$ cat config.mk
export PLATFORM = ihp-sg13g2
export DESIGN_NAME = control_sequencer
export DESIGN_NICKNAME = d
export VERILOG_FILES = /design/src/rtl/control_sequencer.sv
export SDC_FILE = /design/constraint.sdc
export NUM_CORES = 1
export LEC_CHECK = 0
export ABC_AREA = 1
export ABC_CLOCK_PERIOD_IN_PS = 2000
export BUFFER_PORTS_ARGS = -buffer_cell sg13g2_buf_2
export CORE_MARGIN = 20
export CORE_UTILIZATION = 50
export DETAILED_ROUTE_END_ITERATION = 10
export GPL_TIMING_DRIVEN = 0
export PLACE_DENSITY_LB_ADDON = 0.2
export SYNTH_ARGS = -nofsm -noshare
export SYNTH_HDL_FRONTEND = slang
export SYNTH_SLANG_ARGS = --single-unit
$ cat constraint.sdc
create_clock -name clock -period 2 [get_ports clock]
set_clock_uncertainty 0.05 [all_clocks]
set_input_delay 0.1 -clock clock [delete_from_list [all_inputs] [get_ports clock]]
set_output_delay 0.1 -clock clock [all_outputs]
set_load 0.01 [all_outputs]
$ cat src/rtl/control_sequencer.sv
// Hardwired Moore control unit. It runs fetch (T0-T3), decodes in T4, then steps the
// ALU or MULDIV execute states. Every control output is registered from next-state.
module control_sequencer #(
    parameter int REG_COUNT = 16,
    parameter int OPC_W     = 5
) (
    input  logic                 clock,
    input  logic                 clear,
    input  logic                 run,
    input  logic [31:0]          ir,
    input  logic                 mem_ready,
    output logic [REG_COUNT-1:0] reg_in,
    output logic [REG_COUNT-1:0] reg_out,
    output logic                 hi_in,
    output logic                 lo_in,
    output logic                 z_in,
    output logic                 pc_in,
    output logic                 mdr_in,
    output logic                 y_in,
    output logic                 mar_in,
    output logic                 ir_in,
    output logic                 hi_out,
    output logic                 lo_out,
    output logic                 zhi_out,
    output logic                 zlo_out,
    output logic                 pc_out,
    output logic                 mdr_out,
    output logic                 inc_pc,
    output logic                 mdr_read,
    output logic                 mem_read,
    output logic [OPC_W-1:0]     alu_code,
    output logic                 busy,
    output logic                 halted,
    output logic                 illegal
);

    typedef enum logic [3:0] {
        S_IDLE, S_T0, S_T1, S_T2, S_T3, S_T4, S_T5, S_T6, S_T7, S_T8, S_END, S_HALT
    } state_t;

    typedef struct packed {
        logic [REG_COUNT-1:0] reg_in;
        logic [REG_COUNT-1:0] reg_out;
        logic hi_in, lo_in, z_in, pc_in, mdr_in, y_in, mar_in, ir_in;
        logic hi_out, lo_out, zhi_out, zlo_out, pc_out, mdr_out;
        logic inc_pc, mdr_read, mem_read;
        logic [OPC_W-1:0] alu_code;
        logic busy, halted, illegal;
    } ctl_t;

    localparam logic [OPC_W-1:0] OP_ALU_LO = OPC_W'(3);
    localparam logic [OPC_W-1:0] OP_ALU_HI = OPC_W'(11);
    localparam logic [OPC_W-1:0] OP_DIV    = OPC_W'(14);
    localparam logic [OPC_W-1:0] OP_MUL    = OPC_W'(15);
    localparam logic [OPC_W-1:0] OP_NOP    = OPC_W'(26);
    localparam logic [OPC_W-1:0] OP_HALT   = OPC_W'(27);
    // END dwells three cycles so every instruction retires cleanly before the next fetch.
    localparam logic [1:0]       END_LAST  = 2'd2;

    state_t           state_q, state_d;
    ctl_t             ctl_q, ctl_d;
    logic [1:0]       end_cnt_q, end_cnt_d;
    logic [OPC_W-1:0] op_q, op_s, ir_op;
    logic [3:0]       ra_q, rb_q, rc_q, ra_s, rb_s, rc_s;

    function automatic logic [REG_COUNT-1:0] onehot(input logic [3:0] f);
        return {{(REG_COUNT-1){1'b0}}, 1'b1} << (32'(f) % REG_COUNT);
    endfunction

    function automatic logic is_alu(input logic [OPC_W-1:0] op);
        return (op >= OP_ALU_LO) && (op <= OP_ALU_HI);
    endfunction

    function automatic logic is_md(input logic [OPC_W-1:0] op);
        return (op == OP_DIV) || (op == OP_MUL);
    endfunction

    assign ir_op = ir[31 -: OPC_W];

    // IR is only guaranteed in T4; later execute states use the copy captured there.
    always_comb begin
        if (state_q == S_T4) begin
            op_s = ir_op;
            ra_s = ir[26:23];
            rb_s = ir[22:19];
            rc_s = ir[18:15];
        end else begin
            op_s = op_q;
            ra_s = ra_q;
            rb_s = rb_q;
            rc_s = rc_q;
        end
    end

    always_comb begin
        state_d   = state_q;
        end_cnt_d = '0;
        case (state_q)
            S_IDLE: if (run) state_d = S_T0;
            S_T0:   state_d = S_T1;
            S_T1:   state_d = S_T2;
            S_T2:   if (mem_ready) state_d = S_T3;
            S_T3:   state_d = S_T4;
            S_T4: begin
                if (is_alu(op_s) || is_md(op_s)) state_d = S_T5;
                else if (op_s == OP_HALT)        state_d = S_HALT;
                else                             state_d = S_END;
            end
            S_T5:   state_d = S_T6;
            S_T6:   state_d = S_T7;
            S_T7:   state_d = is_md(op_s) ? S_T8 : S_END;
            S_T8:   state_d = S_END;
            S_END: begin
                if (end_cnt_q == END_LAST) state_d = run ? S_T0 : S_IDLE;
                else                       end_cnt_d = end_cnt_q + 2'd1;
            end
            S_HALT: state_d = S_HALT;
            default: state_d = S_IDLE;
        endcase
    end

    always_comb begin
        ctl_d      = '0;
        ctl_d.busy = (state_d != S_IDLE) && (state_d != S_HALT);
        case (state_d)
            S_T0: begin
                ctl_d.pc_out = 1'b1;
                ctl_d.mar_in = 1'b1;
                ctl_d.inc_pc = 1'b1;
                ctl_d.z_in   = 1'b1;
            end
            S_T1: begin
                ctl_d.zlo_out = 1'b1;
                ctl_d.pc_in   = 1'b1;
            end
            S_T2: begin
                ctl_d.mem_read = 1'b1;
                ctl_d.mdr_read = 1'b1;
                ctl_d.mdr_in   = 1'b1;
            end
            S_T3: begin
                ctl_d.mdr_out = 1'b1;
                ctl_d.ir_in   = 1'b1;
            end
            S_T5: begin
                ctl_d.reg_out = onehot(is_md(op_s) ? ra_s : rb_s);
                ctl_d.y_in    = 1'b1;
            end
            S_T6: begin
                ctl_d.reg_out  = onehot(is_md(op_s) ? rb_s : rc_s);
                ctl_d.z_in     = 1'b1;
                ctl_d.alu_code = op_s;
            end
            S_T7: begin
                ctl_d.zlo_out = 1'b1;
                if (is_md(op_s)) ctl_d.lo_in  = 1'b1;
                else             ctl_d.reg_in = onehot(ra_s);
            end
            S_T8: begin
                ctl_d.zhi_out = 1'b1;
                ctl_d.hi_in   = 1'b1;
            end
            S_HALT: ctl_d.halted = 1'b1;
            default: ;
        endcase
        // Only nop and undefined opcodes go straight from decode to END.
        ctl_d.illegal = (state_q == S_T4) && (state_d == S_END) && (op_s != OP_NOP);
    end

    always_ff @(posedge clock or negedge clear) begin
        if (!clear) begin
            state_q   <= S_IDLE;
            ctl_q     <= '0;
            end_cnt_q <= '0;
            op_q      <= '0;
            ra_q      <= '0;
            rb_q      <= '0;
            rc_q      <= '0;
        end else begin
            state_q   <= state_d;
            ctl_q     <= ctl_d;
            end_cnt_q <= end_cnt_d;
            if (state_q == S_T4) begin
                op_q <= op_s;
                ra_q <= ra_s;
                rb_q <= rb_s;
                rc_q <= rc_s;
            end
        end
    end

    assign reg_in   = ctl_q.reg_in;
    assign reg_out  = ctl_q.reg_out;
    assign hi_in    = ctl_q.hi_in;
    assign lo_in    = ctl_q.lo_in;
    assign z_in     = ctl_q.z_in;
    assign pc_in    = ctl_q.pc_in;
    assign mdr_in   = ctl_q.mdr_in;
    assign y_in     = ctl_q.y_in;
    assign mar_in   = ctl_q.mar_in;
    assign ir_in    = ctl_q.ir_in;
    assign hi_out   = ctl_q.hi_out;
    assign lo_out   = ctl_q.lo_out;
    assign zhi_out  = ctl_q.zhi_out;
    assign zlo_out  = ctl_q.zlo_out;
    assign pc_out   = ctl_q.pc_out;
    assign mdr_out  = ctl_q.mdr_out;
    assign inc_pc   = ctl_q.inc_pc;
    assign mdr_read = ctl_q.mdr_read;
    assign mem_read = ctl_q.mem_read;
    assign alu_code = ctl_q.alu_code;
    assign busy     = ctl_q.busy;
    assign halted   = ctl_q.halted;
    assign illegal  = ctl_q.illegal;

endmodule
==> summary.md, run 1 <==
| Metric | Value |
|---|---|
| Mapped Cells | 343 |
| R2R Path Start | state_q[0] |
| Vias | 2607 |
| Unique masters post-synth | 22 |
| Fin crit period | 1.88 ns |
| Critical path startpoint category | flop |
| Initial antenna violation count | 0 |
| VDD IR max | 0.00724 V |
| WL Metal4 | 437 um |
| Clk root buf | buf_4 |
| RePlAce Congestion | 0.504 |
| GRT overflow | 0 |
| Synthesis Warnings | 1 |
| Pin slew with the least headroom to its limit | 0.346 ns |
| Core Region | 10900 um2 |
| Post-route setup TNS | 0 ns |
| DIE WIDTH | 148 um |
| Setup violations, final | 0 |
| Max-fanout violation count | 1 |
| Leading area contributor after synthesis | dfrbpq_1 |
| Routed wire length per instance | 22.5 um |
| Initial Util | 53.0% |
| Vias in the first global route | 2639 |
| DP HPWL | 8490 um |
| Clock Sinks | 72 |
| Max cap viols | 0 |
| CTS Buf Count | 17 |
| Total track usage | 7.08% |
| Synthesized area | 5790 um2 |
| Commonest non-fill, non-tap cells in the layout | 79 x buf_2, 71 x nand2_1, 71 x dfrbpq_1 |
| Die ar. | 21800 um2 |
| Hold Crit Start | ir[25] |
| Critical path capture point type | flop |
| Wire length on Metal2 | 6260 um |
| Fillers | 522 |
| ANT nets after route | 0 |
| Worst Path Required | 2.16 ns |
| Sequence of cells on the critical path | inv_8 -> nor2_2 -> nand2_2 -> buf_4 -> buf_4 -> buf_8 -> buf_1 -> o21ai_1 -> nand3_1 -> nand2_1 -> nand2_1 -> nand2_2 -> nand3_1 -> nor2b_1 |
| I/O Pins | 93 |
| Mean Syn Cell Area | 16.9 um2 |
| Pre-antenna DRT Iters | 4 |
| Slew HR | 86.2% |
| R2R depth | 14 |
| Fmax | 0.531 GHz |
| Final Hold Fails | 0 |
| Max Root-Sink Buffers | 2 |
| Final Cycle Share | 94.1% |
| Area delta synth->final | 28.6% |
| Critical Path Max Stage Delay | 0.24 ns |
| Area contributors post-synth | dfrbpq_1 61%, nand2_1 8.9%, nand3_1 5.8% |
| Total Wirelength | 11100 um |
| DRC | 0 |
| Cells after DPL | 440 |
| Final Non-Filler Cells | 493 |
| Nets@finish | 523 |
| Latest clock arrival within the worst-skew pair | 0.33 ns |
| R2R Path End | reg_out[1] |
| Max Fanout on Critical Path | 8 |
| Placed cell area | 6630 um2 |
| Setup ws final | 0.117 ns |
| Routed vias/inst | 5.29 |
| Area share of the largest cell type after synthesis | 60.9% |
| Commonest non-fill, non-tap cell in the layout | buf_2 |
| Hold path depth | 3 |
| Rows | 27 |
| Sequential share of the synthesized area | 60.9% |
| Pwr/cell area | 651 nW/um2 |
| R2R Setup Slk | 0.12 ns |
| Antenna Cells | 0 |
| Violated checks | fanout limit |
| Wire length on Metal3 | 4390 um |
| CP Class | reg2reg |
| Finished Cell Area | 7450 um2 |
| Leak | 270 nW |
| Die Y | 148 um |
| Layout cell share with drive strength beyond 1 | 24.7% |
| Hold/Removal Path Class | in2reg |
| # H-tree levels | 4 |
| Port-buffer cells | 75 |
| Tap Cells | 0 |
| Clock slew seen by the registers of the worst setup and hold paths | 0.03 ns |
| Fin. max-slew vios | 0 |
| Min-Delay Endpoint | ra_q[2] |
| Outcome | complete, but fails checks |
| Critical path arrival | 2.04 ns |
| Final Core Density | 68.2% |
| First-pass GRT wire length | 17000 um |
| CTS tree | done |
| Yosys reg bits | 72 |
| Drt initial violations | 163 |
| Worst slack, placed | -0.168 ns |
| CP max-delay cell | dfrbpq_2 |
| Largest net degree at the start of global routing | 17 |
## how the worst max path moves through the flow
stage / endpoint / slack, ns / from / depth (start not counted)
finish: reg_out[1] / 0.12 / state_q[0] / 14
global route: reg_out[1] / -0.02 / state_q[0] / 14
detailed placement: reg_out[10] / -0.17 / state_q[0] / 14
global placement: reg_out[1] / 0.25 / state_q[0] / 11
floorplan: reg_out[0] / 0.58 / state_q[0] / 12
CTS: reg_out[1] / 0.004 / state_q[0] / 14
## area by class of cell
class	instances	area (um2)	area share, %
flip-flops and latches	72	3530	47.4
multi-input cells	224	1890	25.4
repair buffers	124	1210	16.3
clock buffers	17	392	5.26
plain buffers	18	191	2.56
inverters	28	176	2.36
clock inverters	8	43.5	0.585
tie cells	2	14.5	0.195
## sequential cells by signal, indices dropped and copies added (netlist names), 2 cells and up
| register | flops |
|---|---|
| reg_out | 16 |
| rb_q | 4 |
| alu_code | 5 |
| reg_in | 16 |
| rc_q | 4 |
| ra_q | 4 |
| end_cnt_q | 2 |
| op_q | 5 |
| state_q | 4 |
## cell families after synthesis
kind of cell	share of synthesized area (%)
flops	60.9
buf+inv	6.30
other cells	0.125
simple gates	29.5
compound gates	3.13
## per-stage QoR
stage / power, mW / hold slack [ns]
global route: 5.10 / 0.140
finish: 4.84 / 0.149
floorplan: 3.41 / 0.147
CTS: 4.84 / 0.0171
global placement: 3.72 / 0.194
detailed placement: 3.80 / 0.198
## cells in the mapped netlist
cell      count
a21oi_1       6
buf_1        12
buf_2         2
buf_4         1
buf_8         3
dfrbpq_1     72
inv_1        24
inv_2         2
inv_4         1
inv_8         1
nand2_1      71
nand2_2       8
nand2b_1     15
nand3_1      37
nand3b_1      1
nand4_1       1
nor2_1       25
nor2_2        7
nor2b_1      34
nor3_1        5
o21ai_1      14
tielo         1
## what timing repair did
item,4_1_cts,5_1_grt
hold endpoints to repair,22,1
pin swaps,2,8
resized for setup,2,4
hold buffers,17,1
endpoints found under the setup margin,16,17
setup buffers,2,8
## power by group
part	total (mW)	internal, mW	switching (mW)
clock network	0.990	0.614	0.376
registers	2.44	2.36	0.0775
logic	1.41	0.570	0.844
total	4.84	3.55	1.30
## critical path, delay by kind of cell, from the launching register on
family / cells / cell delay (ns)
buffers and inverters: 5 / 0.50
flip-flops: 1 / 0.24
AND/OR/NAND/NOR: 8 / 0.74
AO/OA/AOI/OAI: 1 / 0.22
## per-layer routing
| layer | part of all wire [%] | global-route usage, % |
|---|---|---|
| Metal2 | 56 | 19.3 |
| Metal3 | 40 | 10.2 |
| Metal4 | 3.9 | 0 |
| Metal5 | 0 | 0 |
Note: power is estimated with default switching activity, not from simulation.
==> run 2, diff against run 1 <==
--- a/config.mk
+++ b/config.mk
@@ -8,6 +8,7 @@
 export ABC_AREA = 1
 export ABC_CLOCK_PERIOD_IN_PS = 2000
 export BUFFER_PORTS_ARGS = -buffer_cell sg13g2_buf_2
+export CORE_ASPECT_RATIO = 0.6
 export CORE_MARGIN = 20
 export CORE_UTILIZATION = 50
 export DETAILED_ROUTE_END_ITERATION = 10
==> run 2 against run 1 <==
The run still ends with fanout limit unresolved; sequential power hardly changed; setup slack improved by 0.042 ns; maximum frequency up 2.3%; combinational power barely moved; clock power rose by 71%; cell area rose by 3.6%; via count is 0.35% lower; critical path depth unchanged; non-clock buffer count is 7 lower; worst hold slack lost 0.14 ns; wire length grew 3.3%.
==> summary.md, run 2 (synthesis results as in run 1) <==
| Metric | Value |
|---|---|
| Outcome | complete, but fails checks |
| Violated checks | fanout limit |
| Nets@finish | 516 (-1.3%) |
| Rows | 21 (-22%) |
| Commonest non-fill, non-tap cell in the layout | buf_2 |
| Tap Cells | 0 (unchanged) |
| Fin. max-slew vios | 0 (unchanged) |
| Register Area | 3530 um2 (unchanged) |
| Leak | 273 nW (+1.0%) |
| Clock slew seen by the registers of the worst setup and hold paths | 0.03 ns (about the same) |
| ANT nets after route | 0 (unchanged) |
| Routed vias/inst | 5.35 (+1.1%) |
| Routed wire length per instance | 23.6 um (+4.8%) |
| Critical path capture point type | flop |
| Largest net degree at the start of global routing | 17 (unchanged) |
| Fin crit period | 1.84 ns (-0.0420 ns) |
| Max Fanout on Critical Path | 8 (unchanged) |
| Setup violations, final | 0 (unchanged) |
| Clock Sinks | 72 (unchanged) |
| Initial Util | 52.6% (-0.42 points) |
| GRT overflow | 0 (unchanged) |
| Final Cycle Share | 92.0% (-2.1 points) |
| Layout cell share with drive strength beyond 1 | 26.1% (+1.4 points) |
| Clk root buf | buf_8 |
| Pre-antenna DRT Iters | 4 (unchanged) |
| VDD IR max | 0.00446 V (-38%) |
| Total track usage | 7.25% (+0.17 points) |
| Die Y | 123 um (-16%) |
| Critical path startpoint category | flop |
| Port-buffer cells | 75 (unchanged) |
| Die ar. | 22100 um2 (+1.3%) |
| # H-tree levels | 4 (unchanged) |
| Worst slack, placed | -0.162 ns (+0.00612 ns) |
| Initial antenna violation count | 0 (unchanged) |
| Final Non-Filler Cells | 486 (-1.4%) |
| Critical path arrival | 1.96 ns (-0.08 ns) |
| Final Hold Fails | 0 (unchanged) |
| Commonest non-fill, non-tap cells in the layout | 84 x buf_2, 71 x dfrbpq_1, 69 x nand2_1 |
| Fmax | 0.543 GHz (+2.3%) |
| Drt initial violations | 112 (-31%) |
| Cells after DPL | 440 (unchanged) |
| Multi-input logic area | 1900 um2 (+0.38%) |
| Worst Path Required | 2.12 ns (-0.04 ns) |
| Pwr/cell area | 719 nW/um2 (+11%) |
| Setup ws final | 0.159 ns (+0.0420 ns) |
| Latest clock arrival within the worst-skew pair | 0.29 ns (-0.04 ns) |
| Antenna Cells | 0 (unchanged) |
| RePlAce Congestion | 0.499 (-1.1%) |
| CTS tree | done |
| RSZ-0062 raised after global routing | no |
| Slew HR | 86.7% (+0.48 points) |
| Hold/Removal Path Class | in2reg |
| CP Class | reg2reg |
| CTS Buf Count | 17 (unchanged) |
| Max-fanout violation count | 1 (unchanged) |
| I/O Pins | 93 (unchanged) |
| DRC | 0 (unchanged) |
| Vias | 2598 (-0.35%) |
| DIE WIDTH | 179 um (+21%) |
| Total Wirelength | 11400 um (+3.3%) |
| Total power | 5.55 mW (+15%) |
| Fillers | 484 (-7.3%) |
| Core Region | 11000 um2 (+0.80%) |
| Max cap viols | 0 (unchanged) |
| Pin slew with the least headroom to its limit | 0.334 ns (-0.0121 ns) |
| Area delta synth->final | 33.2% |
| Vias in the first global route | 2816 (+6.7%) |
| First-pass GRT wire length | 17700 um (+4.4%) |
| DP HPWL | 8650 um (+1.8%) |
| Max Root-Sink Buffers | 2 (unchanged) |
-- run 2: cell count changes in the layout (fill, tap and decap cells not counted), sizes merged --
| cell | delta |
|---|---|
| buf | -2 |
| dlygate4sd3 | -5 |
-- run 2: where the power goes --
part / internal [mW] / total [mW] / switching [mW]
Clock: 1.21 / 1.69 / 0.481
Sequential: 2.37 / 2.45 / 0.0806
Combinational: 0.565 / 1.41 / 0.850
-- run 2: critical path, cell delays in order (launching register included) --
cell	delay, ns
dfrbpq_2	0.24
inv_8	0.05
nor2_2	0.12
nand2_2	0.07
buf_4	0.09
buf_2	0.14
buf_8	0.10
buf_2	0.11
o21ai_1	0.13
inv_1	0.11
nand3_1	0.09
nand3_1	0.13
nand2_2	0.08
nand3_1	0.13
nor2b_1	0.07
-- run 2: cell type report --
class                           count  area share, %
Sequential cell                    72           45.7
Inverter                           28           2.26
Timing Repair Buffer              117           14.5
Clock buffer                       17           9.71
Multi-Input combinational cell    224           24.6
Buffer                             18           2.47
Clock inverter                      8          0.564
Tie cell                            2          0.188
-- run 2: through the flow --
stage	setup TNS [ns]	util, %	cell area [um2]	hold WS (ns)
after floorplan	0	-	5800	0.147
after global placement	0	58.8	6480	0.194
after detailed placement	-1.65	60.2	6630	0.199
after CTS	0	69.5	7650	0.00300
after global routing	0	70.1	7710	0.0302
final	0	70.1	7710	0.0110
-- run 2: timing repair --
action	in CTS	in global routing
endpoints found under the setup margin	16	18
hold buffers	13	0
endpoints found under the hold margin	15	0
setup buffers	2	6
gates resized for setup	2	8
pin swaps	2	7
-- run 2: path summary, 6_finish.rpt --
kind | end | cells after the start | startpoint | slack [ns]
worst max-delay path | reg_out[12] | 14 | state_q[0] | 0.16
worst min-delay path | rc_q[2] | 3 | ir[17] | 0.01
worst max register to register | reg_out[12] | 14 | state_q[0] | 0.16
worst min register to register | end_cnt_q[0] | 1 | end_cnt_q[0] | 0.20
max in group asynchronous | alu_code[3] | 4 | clear | 1.27
min in group asynchronous | reg_out[6] | 3 | clear | 0.21
-- run 2: layer usage --
layer,routed length (um),track usage [%]
Metal2,5390,16.2
Metal3,5830,13.0
Metal4,220,0.0201
Metal5,0,0
==> run 3, diff against run 2 <==
--- a/config.mk
+++ b/config.mk
@@ -10,10 +10,12 @@
 export BUFFER_PORTS_ARGS = -buffer_cell sg13g2_buf_2
 export CORE_ASPECT_RATIO = 0.6
 export CORE_MARGIN = 20
-export CORE_UTILIZATION = 50
+export CORE_UTILIZATION = 53
+export CTS_CLUSTER_DIAMETER = 60
 export DETAILED_ROUTE_END_ITERATION = 10
 export GPL_TIMING_DRIVEN = 0
 export PLACE_DENSITY_LB_ADDON = 0.2
+export SETUP_SLACK_MARGIN = 0.3
 export SYNTH_ARGS = -nofsm -noshare
 export SYNTH_HDL_FRONTEND = slang
 export SYNTH_SLANG_ARGS = --single-unit
==> run 3 against run 2 <==
The flow still finishes with violations (fanout limit); clock power shrank 41%; critical path depth grew 1; cell area grew 2.7%; via count grew 7.7%; setup slack gained 0.11 ns; sequential power is essentially flat; global-route usage grew 0.50 points; die area shrank 4.1%; utilization grew 7.9 points.
==> summary.md, run 3 (synthesis results as in run 1) <==
| Metric | Value |
|---|---|
| Outcome | complete, but fails checks |
| Violated checks | fanout limit |
| Vias in the first global route | 2702 (-4.0%) |
| Antenna Cells | 0 (unchanged) |
| Final Hold Fails | 0 (unchanged) |
| Commonest non-fill, non-tap cell in the layout | buf_2 |
| Setup ws final | 0.271 ns (+0.111 ns) |
| Worst Path Buf+Inv | 6 (unchanged) |
| Leak | 204 nW (-25%) |
| Total power | 5.19 mW (-6.5%) |
| Fmax | 0.578 GHz (+6.4%) |
| Layout cell share with drive strength beyond 1 | 27.7% (+1.6 points) |
| Latest clock arrival within the worst-skew pair | 0.33 ns (+0.04 ns) |
| DP HPWL | 8740 um (+1.0%) |
| Vias | 2797 (+7.7%) |
| Placed cell area | 6620 um2 (-0.11%) |
| DIE WIDTH | 175 um (-2.2%) |
| Net Sw Frac | 27.8% (+2.4 points) |
| Worst Path Required | 2.16 ns (+0.04 ns) |
| Clock network fraction of design power | 19.2% (-11 points) |
| Clock slew seen by the registers of the worst setup and hold paths | 0.03 ns (about the same) |
| Setup violations, final | 0 (unchanged) |
| Initial Util | 57.0% (+4.4 points) |
| VDD IR max | 0.00644 V (+44%) |
| Clock Sinks | 72 (unchanged) |
| Wire length on Metal2 | 6330 um (+17%) |
| Max Root-Sink Buffers | 2 (unchanged) |
| Total Wirelength | 12600 um (+9.8%) |
| Total track usage | 7.75% (+0.50 points) |
| CTS tree | done |
| Sequence of cells on the critical path | inv_8 -> nor2_2 -> nand2_2 -> buf_8 -> buf_16 -> buf_16 -> buf_16 -> o21ai_1 -> nand3_1 -> nand2_1 -> nand2_2 -> nand2_2 -> nand3_1 -> buf_4 -> nor2b_2 |
| DRC | 0 (unchanged) |
| Rows | 20 (-4.8%) |
| Slew HR | 88.5% (+1.8 points) |
| Fin. max-slew vios | 0 (unchanged) |
| Core Region | 10200 um2 (-7.7%) |
| Die Y | 121 um (-1.9%) |
| Pin slew with the least headroom to its limit | 0.288 ns (-0.0459 ns) |
| Fin crit period | 1.73 ns (-0.111 ns) |
| Register share of total power | 47.1% (+3.0 points) |
| Port-buffer cells | 75 (unchanged) |
| CP max-delay cell | dfrbpq_2 |
| Die ar. | 21200 um2 (-4.1%) |
| Final Cycle Share | 86.5% (-5.6 points) |
| Hold/Removal Path Class | in2reg |
| Register Area | 3530 um2 (+0.10%) |
| Cells after DPL | 439 (-0.23%) |
| Critical path capture point type | flop |
| Drt initial violations | 101 (-9.8%) |
| # H-tree levels | 4 (unchanged) |
| Commonest non-fill, non-tap cells in the layout | 78 x buf_2, 69 x dfrbpq_1, 65 x nand2_1 |
| First-pass GRT wire length | 18000 um (+1.3%) |
| Clk root buf | buf_4 |
| I/O Pins | 93 (unchanged) |
| Routed wire length per instance | 24.0 um (+2.1%) |
| Int Power | 3.74 mW (-9.5%) |
| Final Non-Filler Cells | 523 (+7.6%) |
| GRT overflow | 0 (unchanged) |
| CTS Buf Count | 17 (unchanged) |
| Critical path startpoint category | flop |
| Switch Pwr | 1.44 mW (+2.4%) |
| Fillers | 420 (-13%) |
| RePlAce Congestion | 0.504 (+1.1%) |
| Critical path arrival | 1.89 ns (-0.07 ns) |
| Area delta synth->final | 36.8% |
| Gate power share | 33.7% (+8.2 points) |
| RSZ-0062 raised after global routing | yes |
| Critical Path Max Stage Delay | 0.21 ns (-0.03 ns) |
| Pwr/cell area | 655 nW/um2 (-9.0%) |
| Hold_ws | 0.0492 ns (+0.0382 ns) |
| CP Class | reg2reg |
| Finished Cell Area | 7920 um2 (+2.7%) |
| Nets@finish | 553 (+7.2%) |
| Top delay family on crit path | simple AND/OR/NAND/NOR gates |
| ANT nets after route | 0 (unchanged) |
| Initial antenna violation count | 0 (unchanged) |
| WL Metal4 | 229 um (+4.1%) |
| Worst slack, placed | -0.211 ns (-0.0489 ns) |
| Max cap viols | 0 (unchanged) |
| Tap Cells | 0 (unchanged) |
| Pre-antenna DRT Iters | 4 (unchanged) |
| Largest net degree at the start of global routing | 17 (unchanged) |
| Multi-input logic area | 1940 um2 (+2.2%) |
| Max Fanout on Critical Path | 7 (-1) |
| Wire length on Metal3 | 6010 um (+3.0%) |
| Routed vias/inst | 5.35 (about the same) |
| Max-fanout violation count | 1 (unchanged) |
==> run 3: cell types whose count changed in the layout (fill, tap and decap cells not counted), sizes merged <==
cell / delta
buf: +34
dlygate4sd3: +3
==> run 3: per-layer routing <==
metal   global-route usage, %  vias up  share of wire, %
Metal3                   14.0       51                48
Metal2                   17.4     1265                50
Metal1                      -     1479                 -
Metal4                      0        2               1.8
Metal5                      0        -             0.056
==> run 3: power groups by stage <==
stage | clock (mW) | combinational, mW | sequential [mW]
floorplan | 0 | 0.942 | 2.46
global placement | 0 | 1.28 | 2.45
detailed placement | 0 | 1.35 | 2.46
CTS | 1.02 | 1.50 | 2.44
global route | 1.07 | 1.90 | 2.46
finish | 0.996 | 1.75 | 2.45
==> run 3: final timing paths <==
path	start	to	slack, ns	cells after the start
max	state_q[0]	reg_out[4]	0.27	15
min	ir[25]	ra_q[2]	0.05	3
max reg2reg	state_q[0]	reg_out[4]	0.27	15
min reg2reg	end_cnt_q[0]	end_cnt_q[0]	0.21	1
max in group asynchronous	clear	reg_in[13]	1.08	5
min in group asynchronous	clear	reg_in[4]	0.10	2
==> run 3: what timing repair did <==
| action | CTS | global route |
|---|---|---|
| gates resized for setup | 27 | 19 |
| setup buffers | 14 | 29 |
| setup endpoints to repair | 35 | 19 |
| hold buffers | 16 | 0 |
| endpoints found under the hold margin | 21 | 0 |
| pin swaps | 16 | 30 |
==> run 3: layout make-up <==
class,instances,share of cell area (%)
plain buffers,18,2.79
clock buffers,17,4.95
clock inverters,8,0.550
inverters,28,2.22
multi-input cells,224,24.5
flip-flops and latches,72,44.6
tie cells,2,0.183
repair buffers,154,20.2
==> run 3: worst min-delay path, stage by stage <==
cell and delay (ns):
buf_2 0.05, o21ai_1 0.11, inv_2 0.09
==> run 3: metrics by stage <==
step           TNS, ns  utilization [%]
2_1_floorplan        0                -
3_3_place_gp         0             63.7
3_5_place_dp     -1.81             65.2
4_1_cts              0             74.1
5_1_grt              0             78.0
6_report             0             78.0
